File: config.mk
export PLATFORM = ihp-sg13g2
export DESIGN_NAME = pcie_link_monitor
export DESIGN_NICKNAME = d
export VERILOG_FILES = /design/src/rtl/pcie_link_mon_pkg.sv /design/src/rtl/pcie_sync_bit.sv /design/src/rtl/pcie_link_monitor.sv
export SDC_FILE = /design/constraint.sdc
export NUM_CORES = 1
export LEC_CHECK = 0
export BUFFER_PORTS_ARGS = -buffer_cell sg13g2_buf_2
export CAP_MARGIN = 5
export CORE_UTILIZATION = 50
export CTS_BUF_LIST = sg13g2_buf_8
export DETAILED_ROUTE_END_ITERATION = 8
export PLACE_DENSITY_LB_ADDON = 0.3
export SYNTH_ARGS = -nofsm -noshare
export SYNTH_HDL_FRONTEND = slang
export SYNTH_SLANG_ARGS = --single-unit
File: constraint.sdc
create_clock -name clk -period 1.7 [get_ports clk]
set_clock_uncertainty 0.2 [all_clocks]
set_input_delay 0.17 -clock clk [delete_from_list [all_inputs] [get_ports clk]]
set_output_delay 0.17 -clock clk [all_outputs]
set_load 0.02 [all_outputs]
File: src/rtl/pcie_link_mon_pkg.sv
//------------------------------------------------------------------------------
// pcie_link_mon_pkg
// Shared types and constants for the PCIe link monitor: link state encoding
// and interrupt cause bit positions.
// Revision: 1.0 - initial release
//------------------------------------------------------------------------------
`default_nettype none

package pcie_link_mon_pkg;

  typedef enum logic [1:0] {
    ST_DOWN  = 2'd0,
    ST_TRAIN = 2'd1,
    ST_QUAL  = 2'd2,
    ST_UP    = 2'd3
  } link_state_e;

  localparam int CAUSE_W    = 3;
  localparam int CAUSE_DOWN = 0;
  localparam int CAUSE_SERR = 1;
  localparam int CAUSE_TMO  = 2;

endpackage : pcie_link_mon_pkg

`default_nettype wire

File: src/rtl/pcie_sync_bit.sv
//------------------------------------------------------------------------------
// pcie_sync_bit
// Multi-flop synchronizer for a single asynchronous status bit. The output
// reflects an input change after exactly SYNC_STAGES clock edges.
// Revision: 1.0 - initial release
//------------------------------------------------------------------------------
`default_nettype none

module pcie_sync_bit #(
  parameter int SYNC_STAGES = 2
) (
  input  logic clk,
  input  logic reset_n,
  input  logic i_d,
  output logic o_q
);

  logic [SYNC_STAGES-1:0] r_sync;

  // Shift the raw input through the synchronizer chain; flops clear to 0.
  always_ff @(posedge clk or negedge reset_n) begin
    if (!reset_n) begin
      r_sync <= '0;
    end else begin
      r_sync <= {r_sync[SYNC_STAGES-2:0], i_d};
    end
  end

  assign o_q = r_sync[SYNC_STAGES-1];

endmodule : pcie_sync_bit

`default_nettype wire

File: src/rtl/pcie_link_monitor.sv
//------------------------------------------------------------------------------
// pcie_link_monitor
// Qualifies the PCIe hard-IP link status into a DOWN/TRAIN/QUAL/UP state,
// keeps saturating event counters and raises an acknowledged interrupt.
// Optional feature macro: PCIE_LINK_MON_TIMESTAMP_EN adds a free-running
// cycle counter and the last_up_ts output.
// Revision: 1.0 - initial release
//------------------------------------------------------------------------------
`default_nettype none

module pcie_link_monitor
  import pcie_link_mon_pkg::*;
#(
  parameter int SYNC_STAGES   = 2,
  parameter int STABLE_CYCLES = 1024,
  parameter int TRAIN_TIMEOUT = 1048576,
  parameter int CNT_W         = 16
) (
  input  logic             clk,
  input  logic             reset_n,
  input  logic             linkup_in,
  input  logic             dlup_in,
  input  logic             serr_in,
  input  logic             surprise_down_in,
  input  logic             clear_stats,
  input  logic             irq_ack,
  output logic [1:0]       link_state,
  output logic             link_up,
  output logic [CNT_W-1:0] linkup_cnt,
  output logic [CNT_W-1:0] surprise_down_cnt,
  output logic [CNT_W-1:0] serr_cnt,
  output logic             train_timeout,
  output logic             irq,
`ifdef PCIE_LINK_MON_TIMESTAMP_EN
  output logic [31:0]      last_up_ts,
`endif
  output logic [2:0]       irq_cause
);

  // Train timer saturates one past the firing point so the timeout fires once.
  localparam int TMR_W = $clog2(TRAIN_TIMEOUT + 1);
  localparam int STB_W = $clog2(STABLE_CYCLES + 1);
  localparam logic [TMR_W-1:0] c_tmr_fire = TMR_W'(TRAIN_TIMEOUT - 1);
  localparam logic [TMR_W-1:0] c_tmr_sat  = TMR_W'(TRAIN_TIMEOUT);
  localparam logic [STB_W-1:0] c_stb_last = STB_W'(STABLE_CYCLES - 1);

  // Synchronized status bits: [0] linkup, [1] dlup, [2] serr, [3] surprise.
  logic [3:0] w_async;
  logic [3:0] w_synced;
  logic       w_linkup_s;
  logic       w_dlup_s;
  logic       w_serr_s;
  logic       w_sdn_s;

  logic r_serr_d;
  logic r_sdn_d;
  logic w_serr_rise;
  logic w_sdn_rise;

  link_state_e r_state;
  link_state_e w_state_nxt;
  logic [TMR_W-1:0] r_tmr;
  logic [STB_W-1:0] r_stb;
  logic w_tmr_clr;
  logic w_tmr_inc;
  logic w_stb_clr;
  logic w_stb_inc;
  logic w_up_evt;
  logic w_lost_evt;
  logic w_tmo_evt;

  logic [CNT_W-1:0]   r_linkup_cnt;
  logic [CNT_W-1:0]   r_sdn_cnt;
  logic [CNT_W-1:0]   r_serr_cnt;
  logic               r_train_timeout;
  logic [CAUSE_W-1:0] r_cause;
  logic [CAUSE_W-1:0] w_cause_set;

  function automatic logic [CNT_W-1:0] f_sat_inc(input logic [CNT_W-1:0] v);
    return (v == {CNT_W{1'b1}}) ? v : v + CNT_W'(1);
  endfunction

  assign w_async = {surprise_down_in, serr_in, dlup_in, linkup_in};

  generate
    for (genvar gi = 0; gi < 4; gi++) begin : g_sync
      pcie_sync_bit #(
        .SYNC_STAGES (SYNC_STAGES)
      ) u_sync (
        .clk     (clk),
        .reset_n (reset_n),
        .i_d     (w_async[gi]),
        .o_q     (w_synced[gi])
      );
    end
  endgenerate

  assign w_linkup_s = w_synced[0];
  assign w_dlup_s   = w_synced[1];
  assign w_serr_s   = w_synced[2];
  assign w_sdn_s    = w_synced[3];

  // One-cycle delayed copies of the synced event inputs for edge detection.
  always_ff @(posedge clk or negedge reset_n) begin
    if (!reset_n) begin
      r_serr_d <= 1'b0;
      r_sdn_d  <= 1'b0;
    end else begin
      r_serr_d <= w_serr_s;
      r_sdn_d  <= w_sdn_s;
    end
  end

  assign w_serr_rise = w_serr_s & ~r_serr_d;
  assign w_sdn_rise  = w_sdn_s & ~r_sdn_d;

  // Link state register.
  always_ff @(posedge clk or negedge reset_n) begin
    if (!reset_n) begin
      r_state <= ST_DOWN;
    end else begin
      r_state <= w_state_nxt;
    end
  end

  // Next-state decode plus timer controls and link events.
  always_comb begin
    w_state_nxt = r_state;
    w_tmr_clr   = 1'b0;
    w_tmr_inc   = 1'b0;
    w_stb_clr   = 1'b0;
    w_stb_inc   = 1'b0;
    w_up_evt    = 1'b0;
    w_lost_evt  = 1'b0;
    w_tmo_evt   = 1'b0;
    case (r_state)
      ST_DOWN: begin
        w_tmr_clr = 1'b1;
        if (w_linkup_s) begin
          w_state_nxt = ST_TRAIN;
        end
      end
      ST_TRAIN: begin
        if (!w_linkup_s) begin
          w_state_nxt = ST_DOWN;
        end else if (w_dlup_s) begin
          w_state_nxt = ST_QUAL;
          w_stb_clr   = 1'b1;
        end else begin
          w_tmr_inc = (r_tmr != c_tmr_sat);
          w_tmo_evt = (r_tmr == c_tmr_fire);
        end
      end
      ST_QUAL: begin
        if (!w_linkup_s) begin
          w_state_nxt = ST_DOWN;
        end else if (!w_dlup_s) begin
          w_state_nxt = ST_TRAIN;
        end else if (r_stb == c_stb_last) begin
          w_state_nxt = ST_UP;
          w_up_evt    = 1'b1;
        end else begin
          w_stb_inc = 1'b1;
        end
      end
      ST_UP: begin
        if (!w_linkup_s || !w_dlup_s) begin
          w_state_nxt = ST_DOWN;
          w_lost_evt  = 1'b1;
        end
      end
      default: begin
        w_state_nxt = ST_DOWN;
      end
    endcase
  end

  // Train timer and stable counter; the timer stops at its saturation value.
  always_ff @(posedge clk or negedge reset_n) begin
    if (!reset_n) begin
      r_tmr <= '0;
      r_stb <= '0;
    end else begin
      if (w_tmr_clr) begin
        r_tmr <= '0;
      end else if (w_tmr_inc) begin
        r_tmr <= r_tmr + TMR_W'(1);
      end
      if (w_stb_clr) begin
        r_stb <= '0;
      end else if (w_stb_inc) begin
        r_stb <= r_stb + STB_W'(1);
      end
    end
  end

  // Saturating event counters; clear_stats takes priority over an increment.
  always_ff @(posedge clk or negedge reset_n) begin
    if (!reset_n) begin
      r_linkup_cnt <= '0;
      r_sdn_cnt    <= '0;
      r_serr_cnt   <= '0;
    end else if (clear_stats) begin
      r_linkup_cnt <= '0;
      r_sdn_cnt    <= '0;
      r_serr_cnt   <= '0;
    end else begin
      if (w_up_evt) begin
        r_linkup_cnt <= f_sat_inc(r_linkup_cnt);
      end
      if (w_sdn_rise) begin
        r_sdn_cnt <= f_sat_inc(r_sdn_cnt);
      end
      if (w_serr_rise) begin
        r_serr_cnt <= f_sat_inc(r_serr_cnt);
      end
    end
  end

  // Sticky timeout flag, cleared only by clear_stats.
  always_ff @(posedge clk or negedge reset_n) begin
    if (!reset_n) begin
      r_train_timeout <= 1'b0;
    end else if (clear_stats) begin
      r_train_timeout <= 1'b0;
    end else if (w_tmo_evt) begin
      r_train_timeout <= 1'b1;
    end
  end

  // Gather this cycle's interrupt cause events.
  always_comb begin
    w_cause_set             = '0;
    w_cause_set[CAUSE_DOWN] = w_lost_evt;
    w_cause_set[CAUSE_SERR] = w_serr_rise;
    w_cause_set[CAUSE_TMO]  = w_tmo_evt;
  end

  // Cause bits: acknowledge clears, a new event in the same cycle wins.
  always_ff @(posedge clk or negedge reset_n) begin
    if (!reset_n) begin
      r_cause <= '0;
    end else begin
      r_cause <= (irq_ack ? '0 : r_cause) | w_cause_set;
    end
  end

`ifdef PCIE_LINK_MON_TIMESTAMP_EN
  logic [31:0] r_cyc;
  logic [31:0] r_last_up_ts;

  // Free-running wrap-around cycle counter, captured on every link-up.
  always_ff @(posedge clk or negedge reset_n) begin
    if (!reset_n) begin
      r_cyc        <= '0;
      r_last_up_ts <= '0;
    end else begin
      r_cyc <= r_cyc + 32'd1;
      if (w_up_evt) begin
        r_last_up_ts <= r_cyc;
      end
    end
  end

  assign last_up_ts = r_last_up_ts;
`endif

  assign link_state        = r_state;
  assign link_up           = (r_state == ST_UP);
  assign linkup_cnt        = r_linkup_cnt;
  assign surprise_down_cnt = r_sdn_cnt;
  assign serr_cnt          = r_serr_cnt;
  assign train_timeout     = r_train_timeout;
  assign irq_cause         = r_cause;
  assign irq               = |r_cause;

endmodule : pcie_link_monitor

`default_nettype wire

File: ihp-sg13g2_excerpts/config.mk
# Some lines of ihp-sg13g2/config.mk
# A value set with ?= is a default, which the design's own settings replace.
export DONT_USE_CELLS += \
sg13g2_lgcp_1 \
sg13g2_sighold \
sg13g2_slgcp_1 \
sg13g2_dfrbp_2
export IO_PLACER_V ?= Metal2
export IO_PLACER_H ?= Metal3
export MIN_ROUTING_LAYER    ?= Metal2
export MAX_ROUTING_LAYER    ?= Metal5
File: ihp-sg13g2_excerpts/tech.lef
# Some lines of ihp-sg13g2/lef/sg13g2_tech.lef
LAYER Metal2
  TYPE ROUTING ;
  DIRECTION VERTICAL ;
  PITCH 0.48 ;
  WIDTH 0.20 ;
END Metal2
LAYER Metal3
  TYPE ROUTING ;
  DIRECTION HORIZONTAL ;
  PITCH 0.42 ;
  WIDTH 0.20 ;
END Metal3
LAYER Metal4
  TYPE ROUTING ;
  DIRECTION VERTICAL ;
  PITCH 0.48 ;
  WIDTH 0.20 ;
END Metal4
LAYER Metal5
  TYPE ROUTING ;
  DIRECTION HORIZONTAL ;
  PITCH 0.42 ;
  WIDTH 0.20 ;
END Metal5
# Some lines of ihp-sg13g2/lef/sg13g2_stdcell.lef
SITE CoreSite
  CLASS CORE ;
  SIZE 0.48 BY 3.78 ;
END CoreSite
File: ihp-sg13g2_excerpts/setRC.tcl
# Some lines of ihp-sg13g2/setRC.tcl
# Resistance in kohm and capacitance in pF, per um of wire. Final timing uses extracted values instead.
set_layer_rc -layer Metal2 -resistance 2.53519E-03 -capacitance 1.69121E-04
set_layer_rc -layer Metal3 -resistance 1.54329E-03 -capacitance 1.82832E-04
set_layer_rc -layer Metal4 -resistance 6.31424E-04 -capacitance 1.66454E-04
set_layer_rc -layer Metal5 -resistance 6.84051E-04 -capacitance 8.57431E-05
set_wire_rc -signal -resistance 2.07259E-03 -capacitance 1.73072E-04
set_wire_rc -clock -resistance 2.48603E-03 -capacitance 1.44812E-04
File: ihp-sg13g2_excerpts/cells.lib
/* An excerpt, not the whole library; the values are those that the flow read. Cells: for some kinds
   of gate, the type with the most instances after synthesis. It also covers part of the worst setup
   path after synthesis. Some of that path's arcs have their delay table, in full. Of an arc's
   conditions, only those that set its delay on the path are kept. The other tables are samples, cut
   to their first index points. Everything else is left out. */
/* ihp-sg13g2/lib/sg13g2_stdcell_typ_1p20V_25C.lib */
library (sg13g2_stdcell_typ_1p20V_25C) {
  delay_model : table_lookup;
  capacitive_load_unit (1,pf);
  leakage_power_unit : "1pW";
  time_unit : "1ns";
  voltage_unit : "1V";
  nom_temperature : 25;
  nom_voltage : 1.2;
  operating_conditions (sg13g2_stdcell_typ_1p20V_25C) {
    process : 1;
    temperature : 25;
    voltage : 1.2;
  }
  lu_table_template (TIMING_DELAY_7x7ds1) {
    variable_1 : input_net_transition;
    variable_2 : total_output_net_capacitance;
  }
  power_lut_template (passive_POWER_7x1ds1) {
    variable_1 : input_transition_time;
  }
  cell (sg13g2_dfrbpq_1) {
    area : 48.9888;
    cell_leakage_power : 510.516;
    pin (Q) {
      direction : "output";
      function : "IQ";
    }
    pin (CLK) {
      direction : "input";
      capacitance : 0.00276968;
      internal_power () {
        rise_power (passive_POWER_7x1ds1) {
          index_1 ("0.0186, 0.0966, 0.174");
          values ( \
            "0.0110468, 0.0106605, 0.0106869" \
          );
        }
      }
    }
    pin (D) {
      direction : "input";
      capacitance : 0.00141962;
    }
    pin (RESET_B) {
      direction : "input";
      capacitance : 0.00508666;
    }
    ff (IQ,IQN) {
      clear : "RESET_B'";
      clocked_on : "CLK";
      next_state : "D";
    }
  }
  cell (sg13g2_mux2_1) {
    area : 18.144;
    pin (X) {
      direction : "output";
      function : "(!S*A0)+(S*A1)";
      timing () {
        related_pin : "S";
        timing_sense : negative_unate;
        timing_type : combinational;
        when : "(A0 * !A1)";
        cell_fall (TIMING_DELAY_7x7ds1) {
          index_1 ("0.0186, 0.0966, 0.174, 0.3294, 0.6408, 1.263, 2.5074");
          index_2 ("0.001, 0.0234, 0.039, 0.0648, 0.108, 0.18, 0.3");
          values ( \
            "0.138607, 0.204684, 0.240811, 0.299048, 0.395457, 0.555442, 0.821987", \
            "0.171992, 0.237997, 0.274246, 0.332492, 0.428918, 0.58914, 0.855724", \
            "0.193266, 0.259153, 0.295551, 0.353757, 0.450214, 0.610351, 0.876965", \
            "0.223782, 0.289763, 0.326061, 0.384371, 0.480781, 0.640974, 0.90745", \
            "0.268417, 0.334422, 0.370815, 0.429111, 0.525507, 0.685743, 0.952196", \
            "0.330238, 0.396961, 0.433315, 0.491585, 0.588106, 0.748273, 1.01484", \
            "0.412935, 0.481315, 0.517845, 0.576458, 0.672935, 0.833431, 1.0999" \
          );
        }
      }
    }
    pin (A0) {
      direction : "input";
      capacitance : 0.00278055;
    }
    pin (A1) {
      direction : "input";
      capacitance : 0.00288461;
    }
    pin (S) {
      direction : "input";
      capacitance : 0.00505031;
    }
  }
  cell (sg13g2_nand2b_1) {
    area : 9.072;
    pin (Y) {
      direction : "output";
      function : "!(!A_N*B)";
      timing () {
        related_pin : "B";
        timing_sense : negative_unate;
        timing_type : combinational;
        cell_fall (TIMING_DELAY_7x7ds1) {
          index_1 ("0.0186, 0.0966, 0.174, 0.3294, 0.6408, 1.263, 2.5074");
          index_2 ("0.001, 0.0234, 0.039, 0.0648, 0.108, 0.18, 0.3");
          values ( \
            "0.0378554, 0.132506, 0.196462, 0.302053, 0.478916, 0.773413, 1.26427", \
            "0.0611691, 0.167966, 0.232847, 0.338875, 0.515902, 0.81089, 1.30158", \
            "0.0754259, 0.198831, 0.266945, 0.37446, 0.551809, 0.846785, 1.33795", \
            "0.0940075, 0.24977, 0.326231, 0.441276, 0.622631, 0.918241, 1.40941", \
            "0.118875, 0.329258, 0.423382, 0.556032, 0.754215, 1.0608, 1.55492", \
            "0.15409, 0.447406, 0.570418, 0.737968, 0.97323, 1.31611, 1.83709", \
            "0.205912, 0.609021, 0.783527, 1.00924, 1.31097, 1.72908, 2.32408" \
          );
        }
      }
    }
    pin (A_N) {
      direction : "input";
      capacitance : 0.00224218;
    }
    pin (B) {
      direction : "input";
      capacitance : 0.00302537;
    }
  }
  cell (sg13g2_nand4_1) {
    area : 10.8864;
    cell_leakage_power : 91.5718;
    pin (Y) {
      direction : "output";
      function : "!(A*B*C*D)";
    }
    pin (A) {
      direction : "input";
      capacitance : 0.00287103;
    }
    pin (B) {
      direction : "input";
      capacitance : 0.00301034;
    }
    pin (C) {
      direction : "input";
      capacitance : 0.00302907;
    }
    pin (D) {
      direction : "input";
      capacitance : 0.00299934;
    }
  }
  cell (sg13g2_nor2_1) {
    area : 7.2576;
    cell_leakage_power : 82.9235;
    pin (Y) {
      direction : "output";
      function : "!(A+B)";
    }
    pin (A) {
      direction : "input";
      capacitance : 0.00304068;
    }
    pin (B) {
      direction : "input";
      capacitance : 0.00291906;
    }
  }
}
Use of the excerpt's cells after synthesis
{ "synth_cells_by_type": {"columns": ["cell", "n", "area_um2"], "rows": [
  ["dfrbpq_1", 96, 4702.9],
  ["nor2_1", 66, 479.0],
  ["nand4_1", 28, 304.8],
  ["nand2b_1", 8, 72.6],
  ["mux2_1", 6, 108.9],
  ["types not in the excerpt (28)", 299, 3124.4],
  ["total", 503, 8792.6]
]} }

Worst setup path after synthesis, arc by arc
No wires, ideal clock.
{ "synth_path_start": {"kind": "register to register", "launch_clock_arrival_ns": 0.0000} }
{ "synth_arcs": {"columns": ["cell", "arc", "edge_in_out", "input_transition_ns", "load_pF", "cell_delay_ns"], "rows": [
  ["dfrbpq_1", "CLK to Q", "rise to rise", 0.0000, 0.0227, 0.2103],
  ["buf_2", "A to X", "rise to rise", 0.1003, 0.0227, 0.1284],
  ["nand2b_1", "B to Y", "rise to fall", 0.0594, 0.0054, 0.0696],
  ["nor4_2", "D to Y", "fall to rise", 0.0492, 0.0196, 0.1849],
  ["nand4_1", "A to Y", "rise to fall", 0.2308, 0.0036, 0.1356],
  ["buf_4", "A to X", "fall to fall", 0.1095, 0.0187, 0.1165],
  ["nor3_2", "C to Y", "fall to rise", 0.0323, 0.0051, 0.0690],
  ["mux2_1", "S to X", "rise to fall", 0.0742, 0.0014, 0.1637]
]} }
{ "synth_path_end": {"t_arrival_ns": 1.0780, "required_ns": 1.3782, "slack_ns": 0.3002} }

==> results by stage <==
Die:
- The core footprint is roughly 17000 sq um.
- Pin placement for this block handled between 60 and 70 I/O pins.
- The floorplan has 34 rows.
- The die covers ~28000 sq um.
- Once the floorplan was initialized, standard cells occupied between 50% and 60% of the core.
- The die is 168 microns wide.
- The count of inserted tapcells is 0.
- From bottom edge to top edge, the die measures 168 microns.

Power and ir drop:
- In this run the static leakage power is slightly below 500 nW.
- The peak supply drop is roughly 3500 uV.
- In this run the power density over the cells is about 450 nW/um^2.

Timing:
- The worst pin sits at a relative slew slack of roughly 84%.
- Derived from the worst setup path, the maximum achievable clock frequency is roughly 640 MHz.
- The clock period minus final worst setup slack is 1560 ps.
- The max-slew violation count was 0.
- Dividing the final minimum period by the clock period gives ~92%.
- The number of max-fanout violations in the final report is 1.
- On the final layout, the worst hold slack is ~5.7 ps.
- The number of hold violations in the final report was 0.
- The slew of the pin with the lowest slew margin is approximately 400 ps.
- Setup violations remaining at the end of the flow were counted as 0.
- Setup repair after global routing left no endpoint under its margin.
- The total negative slack for setup checks is 0 ps.

Drt:
- The amount of wire on Metal3 after detailed routing is 6620 microns.
- Wires add up to 15100 microns.
- The Metal2 routed wirelength after detailed routing is 8150 microns.
- The iteration count of the initial detailed-routing pass is 4.
- For this block, the via count after detailed routing is between 3000 and 4000.
- The number of routed nets with antenna violations is 0.
- The Metal4 layer wire length in the routed design is between 300 and 400 microns.
- In the routed design, unresolved DRC markers number 0.
- For this block, the initial DRC count from the detailed router was between 200 and 250.
- In the routed layout, each cell is associated on average with a via count of roughly 6.4.
- Dividing the detail-routed wire length by the instance count gives approximately 25 microns.

Logic synthesis:
- The mapped netlist covers between 8000 and 9000 sq um.
- The warning count from the yosys run is 1.
- For this run, the leading register cell type out of synthesis is sg13g2_dfrbpq_1.
- The post-synth net total is 511.
- In this run, distinct cell masters in the synthesized netlist total 33.
- The mean post-synth cell area is between 15 and 20 sq um.
- The post-synthesis instance total is 503.
- After synthesis the netlist holds a flip-flop and latch count of 96.
- The share of the Yosys chip area taken by registers is 53.5%.

Finish:
- The library cell used most frequently in the layout, excluding fill and tap cells, is sg13g2_dfrbpq_1.
- The library cells used most frequently in the layout, excluding fill and tap cells, are 96 x sg13g2_dfrbpq_1, 66 x sg13g2_nor2_1, 66 x sg13g2_buf_2.
- For this run, the post-layout net count is 625.
- The area growth from synthesis to layout is 14.4%.
- The number of inserted diodes is 0.
- The share of final-layout standard cells stronger than drive strength 1 is between 10% and 20%.

Job:
- Across the run, the number of max-cap violations was 0.

Global routing:
- The remaining global-route overflow is 0.
- The via count of the first global-routing pass is approximately 4000.
- The first global-routing pass estimated between 20000 and 30000 microns of wire.
- The pin count of the biggest net entering global routing is 17.
- The initial antenna violation count came to 0.
- In the global route stage, overall resource usage came out at between 7 and 8%.

Setup path:
- The sort of element at the start of the critical path is a flop.
- In this run the worst path has a maximum fanout of 7.
- The critical path arrival is about 1500 ps.
- Counting cells, the worst reg-to-reg path comes to 7.
- The type of the setup path with the least slack is flop to flop.
- The critical path required time is roughly 1600 ps.
- The kind of capture point of the worst setup path is a flop.

Worst hold path:
- Counting instances, the worst hold path has a depth of 0.
- The path class of the tightest hold or removal check is flop to flop.

Status:
- The checks that failed: fanout limit.
- The run finished, with violations left.

Placement:
- The detailed placement HPWL is 11400 microns.
- Buffers placed on the I/O ports in this run total 63.
- At the end of routability-driven placement, the weighted congestion stood at roughly 0.5.

Clocking:
- Counting every sink on the clock net gives between 90 and 100.
- The H-tree was split into 4 levels.
- The tree is rooted in a sg13g2_buf_8.
- The longest clock path from root to sink contains 2 buffers.
- TritonCTS created 17 clock buffers.
- The clock transition at the registers of the reported paths is roughly 30 ps.
- The clock latency at the later pin of the worst-skew pair is 230 ps.
- The CTS tree is done.
==> through the flow <==
stage          util (%)  total power [mW]  setup slack, ps  area [sq um]  instances
2_1_floorplan         -              3.19              300          8790        503
3_3_place_gp       56.0              3.27              157          9490        587
3_5_place_dp       56.0              3.27             55.7          9490        587
4_1_cts            59.2              4.56             43.3         10000        613
5_1_grt            59.3              4.66             24.0         10100        615
6_report           59.3              4.52              137         10100        615
==> registers in the layout, summed over array words and instances, names as in the netlist <==
name                  flops
r_serr_d                  1
irq_cause                 3
surprise_down_cnt        16
link_state                2
train_timeout             1
linkup_cnt               16
r_tmr                    21
r_sdn_d                   1
g_sync.u_sync.r_sync      8
r_stb                    11
serr_cnt                 16
==> layout make-up <==
class / count / area, sq um
sequential: 96 / 4700
fill: 893 / 6910
timing repair buffer: 121 / 1090
clock buffer: 17 / 401
inverter: 24 / 131
multi-input combinational: 357 / 3730
==> layer usage <==
layer / share of wire, % / track usage (%)
Metal2: 54 / 20.1
Metal5: 0 / 0
Metal3: 44 / 11.5
Metal4: 2.2 / 0.0163
==> where the power goes <==
group / total (mW) / internal [mW] / switching [mW]
clock: 1.27 / 0.728 / 0.537
sequential: 3.10 / 3.08 / 0.0170
combinational: 0.154 / 0.0608 / 0.0934
total: 4.52 / 3.87 / 0.648
==> synthesized netlist by cell type (6+ instances only) <==
cell type	number	area share, %
sg13g2_a21oi_1	19	2.0
sg13g2_and2_1	13	1.3
sg13g2_and3_1	10	1.4
sg13g2_and4_1	15	2.5
sg13g2_buf_1	17	1.4
sg13g2_buf_2	6	0.62
sg13g2_dfrbpq_1	96	53
sg13g2_inv_1	24	1.5
sg13g2_mux2_1	6	1.2
sg13g2_nand2_1	26	2.1
sg13g2_nand2b_1	8	0.83
sg13g2_nand3_1	21	2.2
sg13g2_nand4_1	28	3.5
sg13g2_nor2_1	66	5.4
sg13g2_nor2b_1	13	1.3
sg13g2_nor3_1	25	2.6
sg13g2_nor4_1	12	1.5
sg13g2_o21ai_1	16	1.7
sg13g2_or3_1	8	1.2
sg13g2_xnor2_1	23	3.8
sg13g2_xor2_1	19	3.1
==> worst paths after layout <==
check	start	to	slack, ps
max in group asynchronous	reset_n	r_stb[6]	470
hold reg to reg	g_sync[3].u_sync.r_sync[0]	g_sync[3].u_sync.r_sync[1]	6
setup reg to reg	r_stb[4]	linkup_cnt[4]	140
min in group asynchronous	reset_n	linkup_cnt[11]	340
hold / removal	g_sync[3].u_sync.r_sync[0]	g_sync[3].u_sync.r_sync[1]	6
setup / recovery	r_stb[4]	linkup_cnt[4]	140
==> worst max-delay path, cell delays in order, from the launching register on <==
cell and delay [ps]:
sg13g2_dfrbpq_1 200, sg13g2_nand3_1 170, sg13g2_nor4_2 190, sg13g2_buf_1 150, sg13g2_buf_1 170, sg13g2_nand4_1 150, sg13g2_xor2_1 140, sg13g2_nor2_1 70
==> cell families (layout without fill, tap and decap cells) <==
family	count (synthesis)	count (layout)	synth area share, %
AO/OA/AOI/OAI	41	41	4.52
XOR/XNOR	42	42	6.93
buffers and inverters	50	162	4.11
flip-flops	96	96	53.5
multiplexers	6	6	1.24
AND/OR/NAND/NOR	268	268	29.7
==> what timing repair did <==
action,CTS,global route
gates resized for setup,0,0
endpoints found under the setup margin,0,6
setup buffers,0,2
hold buffers,9,0
endpoints found under the hold margin,14,0
(Power assumes the default switching activity.)
